===== config.mk =====
export PLATFORM = ihp-sg13g2
export DESIGN_NAME = remote_comm_n_flat
export DESIGN_NICKNAME = d
export VERILOG_FILES = /design/src/rtl/remote_comm_n_if.sv /design/src/rtl/remote_comm_n.sv /design/src/flat_wrapper.sv
export SDC_FILE = /design/constraint.sdc
export NUM_CORES = 1
export LEC_CHECK = 0
export BUFFER_PORTS_ARGS = -buffer_cell sg13g2_buf_2
export CORE_MARGIN = 20
export CORE_UTILIZATION = 50
export DETAILED_ROUTE_END_ITERATION = 7
export GPL_TIMING_DRIVEN = 0
export PLACE_DENSITY = 0.73
export SETUP_SLACK_MARGIN = 0.15
export SLEW_MARGIN = 15
export SYNTH_ARGS = -nofsm -noshare
export SYNTH_HDL_FRONTEND = slang
export SYNTH_SLANG_ARGS = --single-unit

===== constraint.sdc =====
create_clock -name clk -period 3 [get_ports clk]
set_input_delay 0.3 -clock clk [delete_from_list [all_inputs] [get_ports clk]]
set_output_delay 0.3 -clock clk [all_outputs]
set_load 0.02 [all_outputs]

===== src/rtl/remote_comm_n_if.sv =====
// Command/UART handshake bundle for remote_comm_n.
// master: command source plus UART model; slave: the remote_comm_n block.
interface remote_comm_n_if #(
   parameter int unsigned NBYTES = 2
) ();
   logic [8*NBYTES-1:0] cmd;
   logic                send_cmd;
   logic                cmd_sent;
   logic                err;
   logic                busy;
   logic                trmt;
   logic [7:0]          tx_data;
   logic                tx_done;
   logic                rx_rdy;
   logic [7:0]          rx_data;
   logic                clr_rx_rdy;

   modport master (
      output cmd, send_cmd, tx_done, rx_rdy, rx_data,
      input  cmd_sent, err, busy, trmt, tx_data, clr_rx_rdy
   );

   modport slave (
      input  cmd, send_cmd, tx_done, rx_rdy, rx_data,
      output cmd_sent, err, busy, trmt, tx_data, clr_rx_rdy
   );
endinterface


===== src/rtl/remote_comm_n.sv =====
// Sends an NBYTES command frame (MS byte first) over a UART and waits for an
// ACK byte, resending the whole frame on timeout up to MAX_RETRY times.
module remote_comm_n #(
   parameter int unsigned NBYTES      = 2,
   parameter logic [7:0]  ACK_BYTE    = 8'hA5,
   parameter int unsigned TIMEOUT_CYC = 1_000_000,
   parameter int unsigned MAX_RETRY   = 2
) (
   input logic            clk,
   input logic            rst_n,
   remote_comm_n_if.slave bus
);

   localparam int unsigned IdxW   = (NBYTES > 1) ? $clog2(NBYTES) : 1;
   localparam int unsigned TimerW = $clog2(TIMEOUT_CYC + 1);

   typedef enum logic [1:0] {StIdle, StSend, StWaitTx, StWaitAck} state_e;

   state_e              state_q;
   logic [8*NBYTES-1:0] shadow_q;
   logic [IdxW-1:0]     idx_q;
   logic [3:0]          retry_q;
   logic [TimerW-1:0]   timer_q;
   logic                cmd_sent_q;
   logic                err_q;
   logic                trmt_q;
   logic                clr_rx_rdy_q;
   logic [7:0]          tx_data_q;

   logic rx_valid;
   logic ack_hit;
   logic timeout_hit;

   // rx_rdy is still high in the cycle our clear strobe is out; don't consume it twice.
   assign rx_valid    = bus.rx_rdy && !clr_rx_rdy_q;
   assign ack_hit     = rx_valid && (bus.rx_data == ACK_BYTE);
   assign timeout_hit = (timer_q == TimerW'(TIMEOUT_CYC - 1));

   // Frame sequencer with registered strobes and sticky status flags.
   always_ff @(posedge clk or negedge rst_n) begin
      if (!rst_n) begin
         state_q      <= StIdle;
         shadow_q     <= '0;
         idx_q        <= '0;
         retry_q      <= '0;
         timer_q      <= '0;
         cmd_sent_q   <= 1'b0;
         err_q        <= 1'b0;
         trmt_q       <= 1'b0;
         clr_rx_rdy_q <= 1'b0;
         tx_data_q    <= '0;
      end else begin
         trmt_q       <= 1'b0;
         clr_rx_rdy_q <= 1'b0;
         case (state_q)
            StIdle: begin
               if (bus.send_cmd) begin
                  shadow_q     <= bus.cmd;
                  idx_q        <= IdxW'(NBYTES - 1);
                  retry_q      <= '0;
                  cmd_sent_q   <= 1'b0;
                  err_q        <= 1'b0;
                  clr_rx_rdy_q <= 1'b1;  // flush any stale received byte
                  state_q      <= StSend;
               end
            end
            StSend: begin
               trmt_q    <= 1'b1;
               tx_data_q <= shadow_q[{idx_q, 3'b000} +: 8];
               state_q   <= StWaitTx;
            end
            StWaitTx: begin
               if (bus.tx_done) begin
                  if (idx_q != '0) begin
                     idx_q   <= idx_q - 1'b1;
                     state_q <= StSend;
                  end else begin
                     timer_q <= '0;
                     state_q <= StWaitAck;
                  end
               end
            end
            StWaitAck: begin
               timer_q <= timer_q + 1'b1;
               if (rx_valid) begin
                  clr_rx_rdy_q <= 1'b1;
               end
               // ACK wins over a coincident timeout.
               if (ack_hit) begin
                  cmd_sent_q <= 1'b1;
                  state_q    <= StIdle;
               end else if (timeout_hit) begin
                  if (retry_q < 4'(MAX_RETRY)) begin
                     retry_q <= retry_q + 1'b1;
                     idx_q   <= IdxW'(NBYTES - 1);
                     state_q <= StSend;
                  end else begin
                     err_q   <= 1'b1;
                     state_q <= StIdle;
                  end
               end
            end
            default: state_q <= StIdle;
         endcase
      end
   end

   assign bus.cmd_sent   = cmd_sent_q;
   assign bus.err        = err_q;
   assign bus.busy       = (state_q != StIdle);
   assign bus.trmt       = trmt_q;
   assign bus.tx_data    = tx_data_q;
   assign bus.clr_rx_rdy = clr_rx_rdy_q;

endmodule


===== src/flat_wrapper.sv =====
// flat-port wrapper written by rule: the top's interface ports become plain ports
module remote_comm_n_flat 
#(
   parameter int unsigned NBYTES      = 2,
   parameter logic [7:0]  ACK_BYTE    = 8'hA5,
   parameter int unsigned TIMEOUT_CYC = 1_000_000,
   parameter int unsigned MAX_RETRY   = 2
)
  (clk, rst_n, bus_cmd, bus_send_cmd, bus_tx_done, bus_rx_rdy, bus_rx_data, bus_cmd_sent, bus_err, bus_busy, bus_trmt, bus_tx_data, bus_clr_rx_rdy);
  remote_comm_n_if #(.NBYTES(NBYTES)) bus_i ();
  input logic clk;
  input logic rst_n;
  input wire logic [$bits(bus_i.cmd)-1:0] bus_cmd;
  input wire logic [$bits(bus_i.send_cmd)-1:0] bus_send_cmd;
  input wire logic [$bits(bus_i.tx_done)-1:0] bus_tx_done;
  input wire logic [$bits(bus_i.rx_rdy)-1:0] bus_rx_rdy;
  input wire logic [$bits(bus_i.rx_data)-1:0] bus_rx_data;
  output wire logic [$bits(bus_i.cmd_sent)-1:0] bus_cmd_sent;
  output wire logic [$bits(bus_i.err)-1:0] bus_err;
  output wire logic [$bits(bus_i.busy)-1:0] bus_busy;
  output wire logic [$bits(bus_i.trmt)-1:0] bus_trmt;
  output wire logic [$bits(bus_i.tx_data)-1:0] bus_tx_data;
  output wire logic [$bits(bus_i.clr_rx_rdy)-1:0] bus_clr_rx_rdy;
  assign bus_i.cmd = bus_cmd;
  assign bus_i.send_cmd = bus_send_cmd;
  assign bus_i.tx_done = bus_tx_done;
  assign bus_i.rx_rdy = bus_rx_rdy;
  assign bus_i.rx_data = bus_rx_data;
  assign bus_cmd_sent = bus_i.cmd_sent;
  assign bus_err = bus_i.err;
  assign bus_busy = bus_i.busy;
  assign bus_trmt = bus_i.trmt;
  assign bus_tx_data = bus_i.tx_data;
  assign bus_clr_rx_rdy = bus_i.clr_rx_rdy;
  remote_comm_n #(.NBYTES(NBYTES), .ACK_BYTE(ACK_BYTE), .TIMEOUT_CYC(TIMEOUT_CYC), .MAX_RETRY(MAX_RETRY)) u_core (.clk(clk), .rst_n(rst_n), .bus(bus_i));
endmodule

==> results_dict.tcl, run 1 <==
set metrics [dict create \
    synth_top_area_cell "dfrbpq_1" \
    dr.pass1.iters 4 \
    drv_cap 0 \
    postRouteAntennaNets 0 \
    rrSetupSlack_ps 1600 \
    rows 25 \
    rsz0062_at_grt "false" \
    yosysTopAreaCellShare 0.5683 \
    pre_cts_ws_ps 1481 \
    vdd_drop_max_uv 4159 \
    worst_pin_slew_ps 330.0 \
    finalClockSkew_ps 6.898 \
    htreeDepth 3 \
    dieArea_sq_um 18870 \
    worstPathRequired_ps 3120 \
    cts_tree "done" \
    yosys_warnings 1 \
    fin_tns_setup_ps 0 \
    multi_input_area_sq_um 1851 \
    min-delay-path-class "in2reg" \
    regArea_sq_um 2694 \
    final_max_slew_viol_count 0 \
    vias 2005 \
    ys_seq_area_frac 0.5683 \
    initial_core_util 0.5174 \
    power_density_nw_per_um2 412.0 \
    antenna_found_initial 0 \
    gp_congestion 0.5103 \
    crit_arrival_ps 1530 \
    ys_ff_latch 55 \
    grt.total_usage 0.06356 \
    grt_pass1_vias 2086 \
    cts_buffer_depth 2 \
    avgSynthCellArea_sq_um 18.67 \
    slew_headroom 0.8684 \
    die_h_um 137.4 \
    routed-wl-metal4_um 167 \
    fin_crit_ps 1405 \
    grt_first_pass_wirelength_um 13460 \
    cts_root_buf "buf_4" \
    setup_viol 0 \
    path_cells "buf_8 > buf_1 > and2_1 > buf_2 > buf_1 > nor2_1 > buf_1 > buf_1 > nor2_1" \
    final.period_utilization 0.4683 \
    metal2Wirelength_um 4631 \
    critPathBufInv 6 \
    path_max_fanout 8 \
    wl_per_cell_um 25.90 \
    syn2layout_area_growth_pct 13.78 \
    io_pins 42 \
    fin_ws_ps 1595 \
    wl_metal3_um 3578 \
    synth_most_common_cell "dfrbpq_1" \
    cts_setup_buffers 0 \
    synth_cell_type_count 27 \
    syn-num-nets 283 \
    die_w_um 137.4 \
    insertion_delay_ps 240 \
    postCtsHoldBufs 0 \
    vias_per_cell 6.169 \
    drv_fanout 0 \
    crit_top_cell "buf_1" \
    startpoint_type "flip-flop" \
    wl_um 8419 \
    yosys_most_used_dff "dfrbpq_1" \
    io_buffers 41 \
    synthTopCellsByArea "dfrbpq_1 57%, mux2_1 6.5%, a21oi_1 4.8%, nor2_1 4.7%, xnor2_1 3.7%" \
    cp_top_family "buffers and inverters" \
    drive_above_1_share 0.1877 \
    metal3_usage 0.09273 \
    synthTopCellsByCount "55 x dfrbpq_1, 31 x nor2_1, 25 x a21oi_1" \
    n_fill_cell 476 \
    hpwl_um 6551 \
    status "completed" \
    cts.reportedPaths.clkPinSlew_ps 50 \
    numCtsBuffers 9 \
    final_nets 355 \
    final_area_sq_um 5394 \
    gr-total-overflow 0 \
    drc_errors 0 \
    grt_use_metal2 0.1717 \
    max_stage_delay_ps 190 \
    grt_util_metal4 0 \
    ctsResizeCount 0 \
    end_kind "flip-flop" \
    postPlaceCellArea_sq_um 5258 \
    cpMaxStageDelayCell "dfrbpq_1" \
    n_tap_cell 0 \
    netlist_instances 254 \
    first_iter_violations 104 \
    max_clock_freq_mhz 711.8 \
    grt-busiest-layer "Metal2" \
    grt_max_degree 9 \
    diodes 0 \
    synthesis.area_sq_um 4741 \
    cts.sinks 55 \
    crit_type "reg2reg" \
    hold_viol 0 \
    leakage_nw 263.9 \
    core_sq_um 9163 \
]
## where the power goes
group	internal [W]	total (W)	switching [W]
sequential	0.00129	0.00137	0.0000735
clock	0.000112	0.000263	0.000151
combinational	0.000258	0.000591	0.000333
## final timing paths
| path | from | to | cells past startpoint |
|---|---|---|---|
| max | u_core.state_q[0]$_DFFE_PN0P_ | u_core.timer_q[14]$_DFFE_PN0P_ | 9 |
| min | bus_send_cmd | u_core.retry_q[1]$_DFFE_PN0P_ | 2 |
| max reg2reg | u_core.state_q[0]$_DFFE_PN0P_ | u_core.timer_q[14]$_DFFE_PN0P_ | 9 |
| max in group asynchronous | rst_n | u_core.bus.tx_data[7]$_DFFE_PN0P_ | 4 |
| min reg2reg | u_core.retry_q[3]$_DFFE_PN0P_ | u_core.retry_q[3]$_DFFE_PN0P_ | 1 |
| min in group asynchronous | rst_n | u_core.timer_q[15]$_DFFE_PN0P_ | 2 |
## metal layers
layer | vias to the layer above | part of all wire
Metal5 | - | 0.0051
Metal3 | 36 | 0.42
Metal1 | 1062 | -
Metal2 | 905 | 0.55
Metal4 | 2 | 0.020
## flip-flops by register name (all words and copies together), names as in the netlist
register               cells
u_core.idx_q               1
u_core.timer_q            20
u_core.state_q             2
u_core.bus.clr_rx_rdy      1
u_core.bus.trmt            1
u_core.retry_q             4
u_core.bus.tx_data         8
u_core.bus.err             1
u_core.shadow_q           16
u_core.bus.cmd_sent        1
## metrics by stage
step                hold slack, ps  utilization  total power, W  instances
floorplan                    254.4            -        0.001754        254
global placement             264.8       0.5580        0.001921        295
detailed placement           265.7       0.5739        0.001977        315
CTS                          228.7       0.5887        0.002237        325
global route                 212.5       0.5887        0.002337        325
finish                       236.7       0.5887        0.002223        325
## placed cells by master (no fill, tap or decap), drive strengths merged
master	count
dfrbpq	55
mux2	17
nor2	31
and4	2
nand4	2
xnor2	12
buf	82
nand2b	3
nand2	12
inv	12
nor3	10
a21oi	25
or3	1
and3	3
nor2b	5
nand3	8
or4	1
a221oi	1
o21ai	13
nor4	7
and2	14
a21o	6
a22oi	3
## cell families (layout without fill, tap and decap cells)
group,after synthesis,in the layout,share of synthesized area
and+or+nand+nor,99,99,0.1898
DFF,55,55,0.5683
AOI/OAI and AO/OA,48,48,0.09872
buffers and inverters,23,94,0.04133
muxes,17,17,0.06506
xor gates and xnor gates,12,12,0.03674
## cell type report
cell class / instances / share of cell area
Sequential cell: 55 / 0.4995
Multi-Input combinational cell: 176 / 0.3431
Timing Repair Buffer: 61 / 0.09586
Buffer: 12 / 0.02523
Clock buffer: 9 / 0.02422
Inverter: 11 / 0.01110
Clock inverter: 1 / 0.001009
(Power assumes the default switching activity.)
==> inputs of run 2 (changes only) <==
clock period = 1.3 ns   (was 3 ns; I/O delays follow)
==> results_dict.tcl, run 2 (synthesis gave the netlist of run 1 again) <==
set metrics [dict create \
    drv_cap 0 \
    finalClockSkew_ps 5.737 \
    power_density_nw_per_um2 928.2 \
    gr-total-overflow 0 \
    die_w_um 137.4 \
    final.period_utilization 0.8948 \
    io_buffers 41 \
    crit_arrival_ps 1300 \
    cts_root_buf "buf_4" \
    final_nets 385 \
    grt_first_pass_wirelength_um 13740 \
    status "completed" \
    postPlaceCellArea_sq_um 5258 \
    grt_max_degree 9 \
    multi_input_area_sq_um 1938 \
    rr_endpoint "u_core.state_q[0]$_DFFE_PN0P_" \
    fin_util 0.6388 \
    cp-endpoint "u_core.state_q[0]$_DFFE_PN0P_" \
    largest_reg_flops 20 \
    gp_congestion 0.5103 \
    core_sq_um 9163 \
    insertion_delay_ps 240 \
    r2r_start "u_core.timer_q[17]$_DFFE_PN0P_" \
    syn2layout_area_growth_pct 23.46 \
    fin_crit_ps 1163 \
    wl_metal3_um 3744 \
    initial_core_util 0.5174 \
    first_iter_violations 108 \
    hold_viol 0 \
    metal2Wirelength_um 4932 \
    crit_type "reg2reg" \
    die_h_um 137.4 \
    cts_buffer_depth 2 \
    max_clock_freq_mhz 859.7 \
    dr.pass1.iters 4 \
    wl_per_cell_um 25.15 \
    power_w 0.005433 \
    largest-register "u_core.timer_q" \
    fin_ws_ps 136.8 \
    grt.total_usage 0.06472 \
    slew_headroom 0.9011 \
    final_max_slew_viol_count 0 \
    wl_um 8927 \
    hpwl_um 6551 \
    drc_errors 0 \
    vias 2156 \
    min-delay-path-class "in2reg" \
    diodes 0 \
    n_fill_cell 445 \
    cts.reportedPaths.clkPinSlew_ps 50 \
    routed-wl-metal4_um 250 \
    htreeDepth 3 \
    leakage_nw 244.6 \
    rsz0062_at_grt "true" \
    worst_pin_slew_ps 248.1 \
    path_max_fanout 3 \
    numCtsBuffers 9 \
    n_tap_cell 0 \
    crit_start "u_core.timer_q[17]$_DFFE_PN0P_" \
    io_pins 42 \
    startpoint_type "flip-flop" \
    rows 25 \
    rrSetupSlack_ps 140 \
    regArea_sq_um 2709 \
    end_kind "flip-flop" \
    vdd_drop_max_uv 9644 \
    worstPathRequired_ps 1430 \
    setup_viol 0 \
    dieArea_sq_um 18870 \
    final_common_cell "buf_2" \
    cts_tree "done" \
    ff2ff_path_depth 6 \
    cts.sinks 55 \
    antenna_found_initial 0 \
    drv_fanout 0 \
    postCtsHoldBufs 0 \
    final_area_sq_um 5853 \
    grt_pass1_vias 2123 \
    fin_tns_setup_ps 0 \
    vias_per_cell 6.073 \
    drive_above_1_share 0.2732 \
    postRouteAntennaNets 0 \
    pre_cts_ws_ps -94.97 \
    layout_common_cells "52 x buf_2, 47 x dfrbpq_1, 40 x buf_1" \
]
[run 2: changes by cell type in the layout (fill, tap and decap cells not counted), sizes merged]
cell,delta
buf,+30
[run 2: critical path, stage by stage (launching register included)]
cell      delay (ps)
dfrbpq_1         190
nand3_1          110
or4_1            250
or3_1            200
buf_2             90
a21o_1           110
a21o_1           110
[run 2: per-stage QoR]
| step | cells | hold slack [ps] |
|---|---|---|
| after floorplan | 254 | 209.0 |
| after global placement | 295 | 264.8 |
| after detailed placement | 315 | 265.7 |
| after CTS | 334 | 58.65 |
| after global routing | 355 | 39.97 |
| final | 355 | 62.90 |
[run 2: power breakdown]
group	switching [W]	total, W	internal [W]
Clock	0.000351	0.000609	0.000258
Sequential	0.000159	0.00315	0.00299
Combinational	0.000867	0.00167	0.000803
[run 2: worst min path at each step]
stage / from / to / slack, ps / cells after the start
global placement: u_core.retry_q[3]$_DFFE_PN0P_ / u_core.retry_q[3]$_DFFE_PN0P_ / 260 / 1
floorplan: bus_send_cmd / u_core.retry_q[1]$_DFFE_PN0P_ / 210 / 1
global route: bus_send_cmd / u_core.retry_q[1]$_DFFE_PN0P_ / 40 / 2
CTS: bus_send_cmd / u_core.retry_q[1]$_DFFE_PN0P_ / 60 / 2
detailed placement: u_core.retry_q[3]$_DFFE_PN0P_ / u_core.retry_q[3]$_DFFE_PN0P_ / 270 / 1
finish: bus_send_cmd / u_core.retry_q[1]$_DFFE_PN0P_ / 60 / 2
[run 2: cell type report]
cell class	count	share of cell area
clock inverter	1	0.0009299
sequential	55	0.4628
multi-input combinational	176	0.3311
timing repair buffer	91	0.1491
inverter	11	0.01023
clock buffer	9	0.02232
buffer	12	0.02356
[run 2: layer usage]
layer	part of all wire	global-route usage
Metal2	0.55	0.1759
Metal3	0.42	0.09365
Metal4	0.028	0
Metal5	0	0
[run 2: timing repair]
item / in CTS / in global routing
setup buffers: 9 / 21
pin swaps: 4 / 22
resized for setup: 23 / 22
hold endpoints to repair: 0 / 0
cloned: 0 / 0
setup endpoints to repair: 40 / 25
==> inputs of run 3 (changes only) <==
CORE_ASPECT_RATIO = 2   (was default)
==> results_dict.tcl, run 3 (synthesis gave the netlist of run 1 again) <==
set metrics [dict create \
    cp_top_family "simple AND/OR/NAND/NOR gates" \
    grt_first_pass_wirelength_um 13900 \
    layout_common_cells "51 x dfrbpq_1, 49 x buf_2, 31 x buf_1" \
    die_w_um 108.9 \
    final_common_cell "dfrbpq_1" \
    fin_crit_ps 1192 \
    ff2ff_path_depth 8 \
    finalClockSkew_ps 5.309 \
    pre_cts_ws_ps -143.1 \
    syn2layout_area_growth_pct 20.93 \
    grt_pass1_vias 2047 \
    crit_start "u_core.timer_q[1]$_DFFE_PN0P_" \
    cts_buffer_depth 2 \
    grt_max_degree 9 \
    diodes 0 \
    final_nets 373 \
    crit_cells 8 \
    cpMaxStageDelayCell "dfrbpq_2" \
    max_stage_delay_ps 190 \
    crit_arrival_ps 1310 \
    grt.total_usage 0.06704 \
    path_cells "and4_1 > nand3_1 > buf_4 > buf_8 > buf_16 > nor4_2 > xnor2_1 > nor2_1" \
    gr-total-overflow 0 \
    power_density_nw_per_um2 932.7 \
    rr_endpoint "u_core.timer_q[14]$_DFFE_PN0P_" \
    initial_core_util 0.5221 \
    antenna_found_initial 0 \
    postRouteAntennaNets 0 \
    cts.reportedPaths.clkPinSlew_ps 50 \
    core_sq_um 9081 \
    vias 2148 \
    vias_per_cell 6.262 \
    drc_errors 0 \
    die_h_um 177.7 \
    vdd_drop_max_uv 6189 \
    crit_type "reg2reg" \
    gp_congestion 0.5238 \
    rows 35 \
    drv_cap 0 \
    cts_tree "done" \
    io_pins 42 \
    status "completed" \
    startpoint_type "flip-flop" \
    wl_per_cell_um 27.02 \
    hpwl_um 6989 \
    first_iter_violations 91 \
    fin_tns_setup_ps 0 \
    n_tap_cell 0 \
    setup_viol 0 \
    postCtsHoldBufs 0 \
    path_max_fanout 8 \
    wl_um 9269 \
    worstPathRequired_ps 1420 \
    dieArea_sq_um 19340 \
    largest_reg_flops 20 \
    fin_ws_ps 108.3 \
    min-delay-path-class "in2reg" \
    numCtsBuffers 9 \
    final.period_utilization 0.9167 \
    critPathBufInv 3 \
    htreeDepth 3 \
    leakage_nw 239.6 \
    hold_viol 0 \
    io_buffers 41 \
    rsz0062_at_grt "true" \
    slew_headroom 0.8917 \
    max_clock_freq_mhz 839.2 \
    largest-register "u_core.timer_q" \
    cts.sinks 55 \
    worst_pin_slew_ps 271.5 \
    drive_above_1_share 0.2595 \
    final_max_slew_viol_count 0 \
    n_fill_cell 470 \
    r2r_start "u_core.timer_q[1]$_DFFE_PN0P_" \
    cp-endpoint "u_core.timer_q[14]$_DFFE_PN0P_" \
    rrSetupSlack_ps 110 \
    cts_root_buf "buf_4" \
    end_kind "flip-flop" \
    insertion_delay_ps 240 \
    dr.pass1.iters 4 \
    drv_fanout 0 \
]
## run 3: cell types whose count changed in the layout (fill, tap and decap cells not counted), moves of 3 or more
cell and change:
buf_1 -9, dfrbpq_1 +4, dfrbpq_2 -4, buf_2 -3
## run 3: area by class of cell
cell class	count	area, sq um	area share
clock inverters	1	5.443	0.0009494
clock buffers	9	130.6	0.02278
flip-flops and latches	55	2702	0.4712
multi-input cells	176	1940	0.3383
repair buffers	79	756.6	0.1320
plain buffers	12	139.7	0.02437
inverters	11	59.88	0.01044
## run 3: how the worst min path moves through the flow
stage | to | slack (ps) | cells after the start | from
floorplan | u_core.retry_q[1]$_DFFE_PN0P_ | 210 | 1 | bus_send_cmd
global placement | u_core.retry_q[3]$_DFFE_PN0P_ | 260 | 1 | u_core.retry_q[3]$_DFFE_PN0P_
detailed placement | u_core.retry_q[3]$_DFFE_PN0P_ | 260 | 1 | u_core.retry_q[3]$_DFFE_PN0P_
CTS | u_core.retry_q[1]$_DFFE_PN0P_ | 60 | 2 | bus_send_cmd
global route | u_core.shadow_q[11]$_DFFE_PN0P_ | 60 | 2 | bus_cmd[11]
finish | u_core.retry_q[1]$_DFFE_PN0P_ | 80 | 2 | bus_send_cmd
## run 3: timing repair
item,4_1_cts,5_1_grt
pin swaps,7,13
setup buffers,7,10
endpoints found under the setup margin,47,38
gates resized for setup,26,12
## run 3: power by group
| part | switching, W | total (W) | internal, W |
|---|---|---|---|
| sequential | 0.000154 | 0.00315 | 0.00299 |
| combinational | 0.000858 | 0.00159 | 0.000735 |
| clock | 0.000349 | 0.000607 | 0.000258 |
## run 3: through the flow
step	hold slack, ps	total power [W]	util	area [sq um]	instances
finish	78.25	0.005348	0.6314	5734	343
global route	63.74	0.005585	0.6314	5734	343
CTS	59.59	0.005290	0.6154	5588	333
detailed placement	264.9	0.004564	0.5798	5265	316
global placement	264.0	0.004439	0.5630	5113	295
floorplan	209.0	0.004048	-	4741	254
## run 3: metal layers
layer	global-route usage	up-vias	routed length, um
Metal5	0	-	0
Metal4	0	0	300
Metal3	0.08041	57	3299
Metal2	0.2065	991	5669
Metal1	-	1100	-
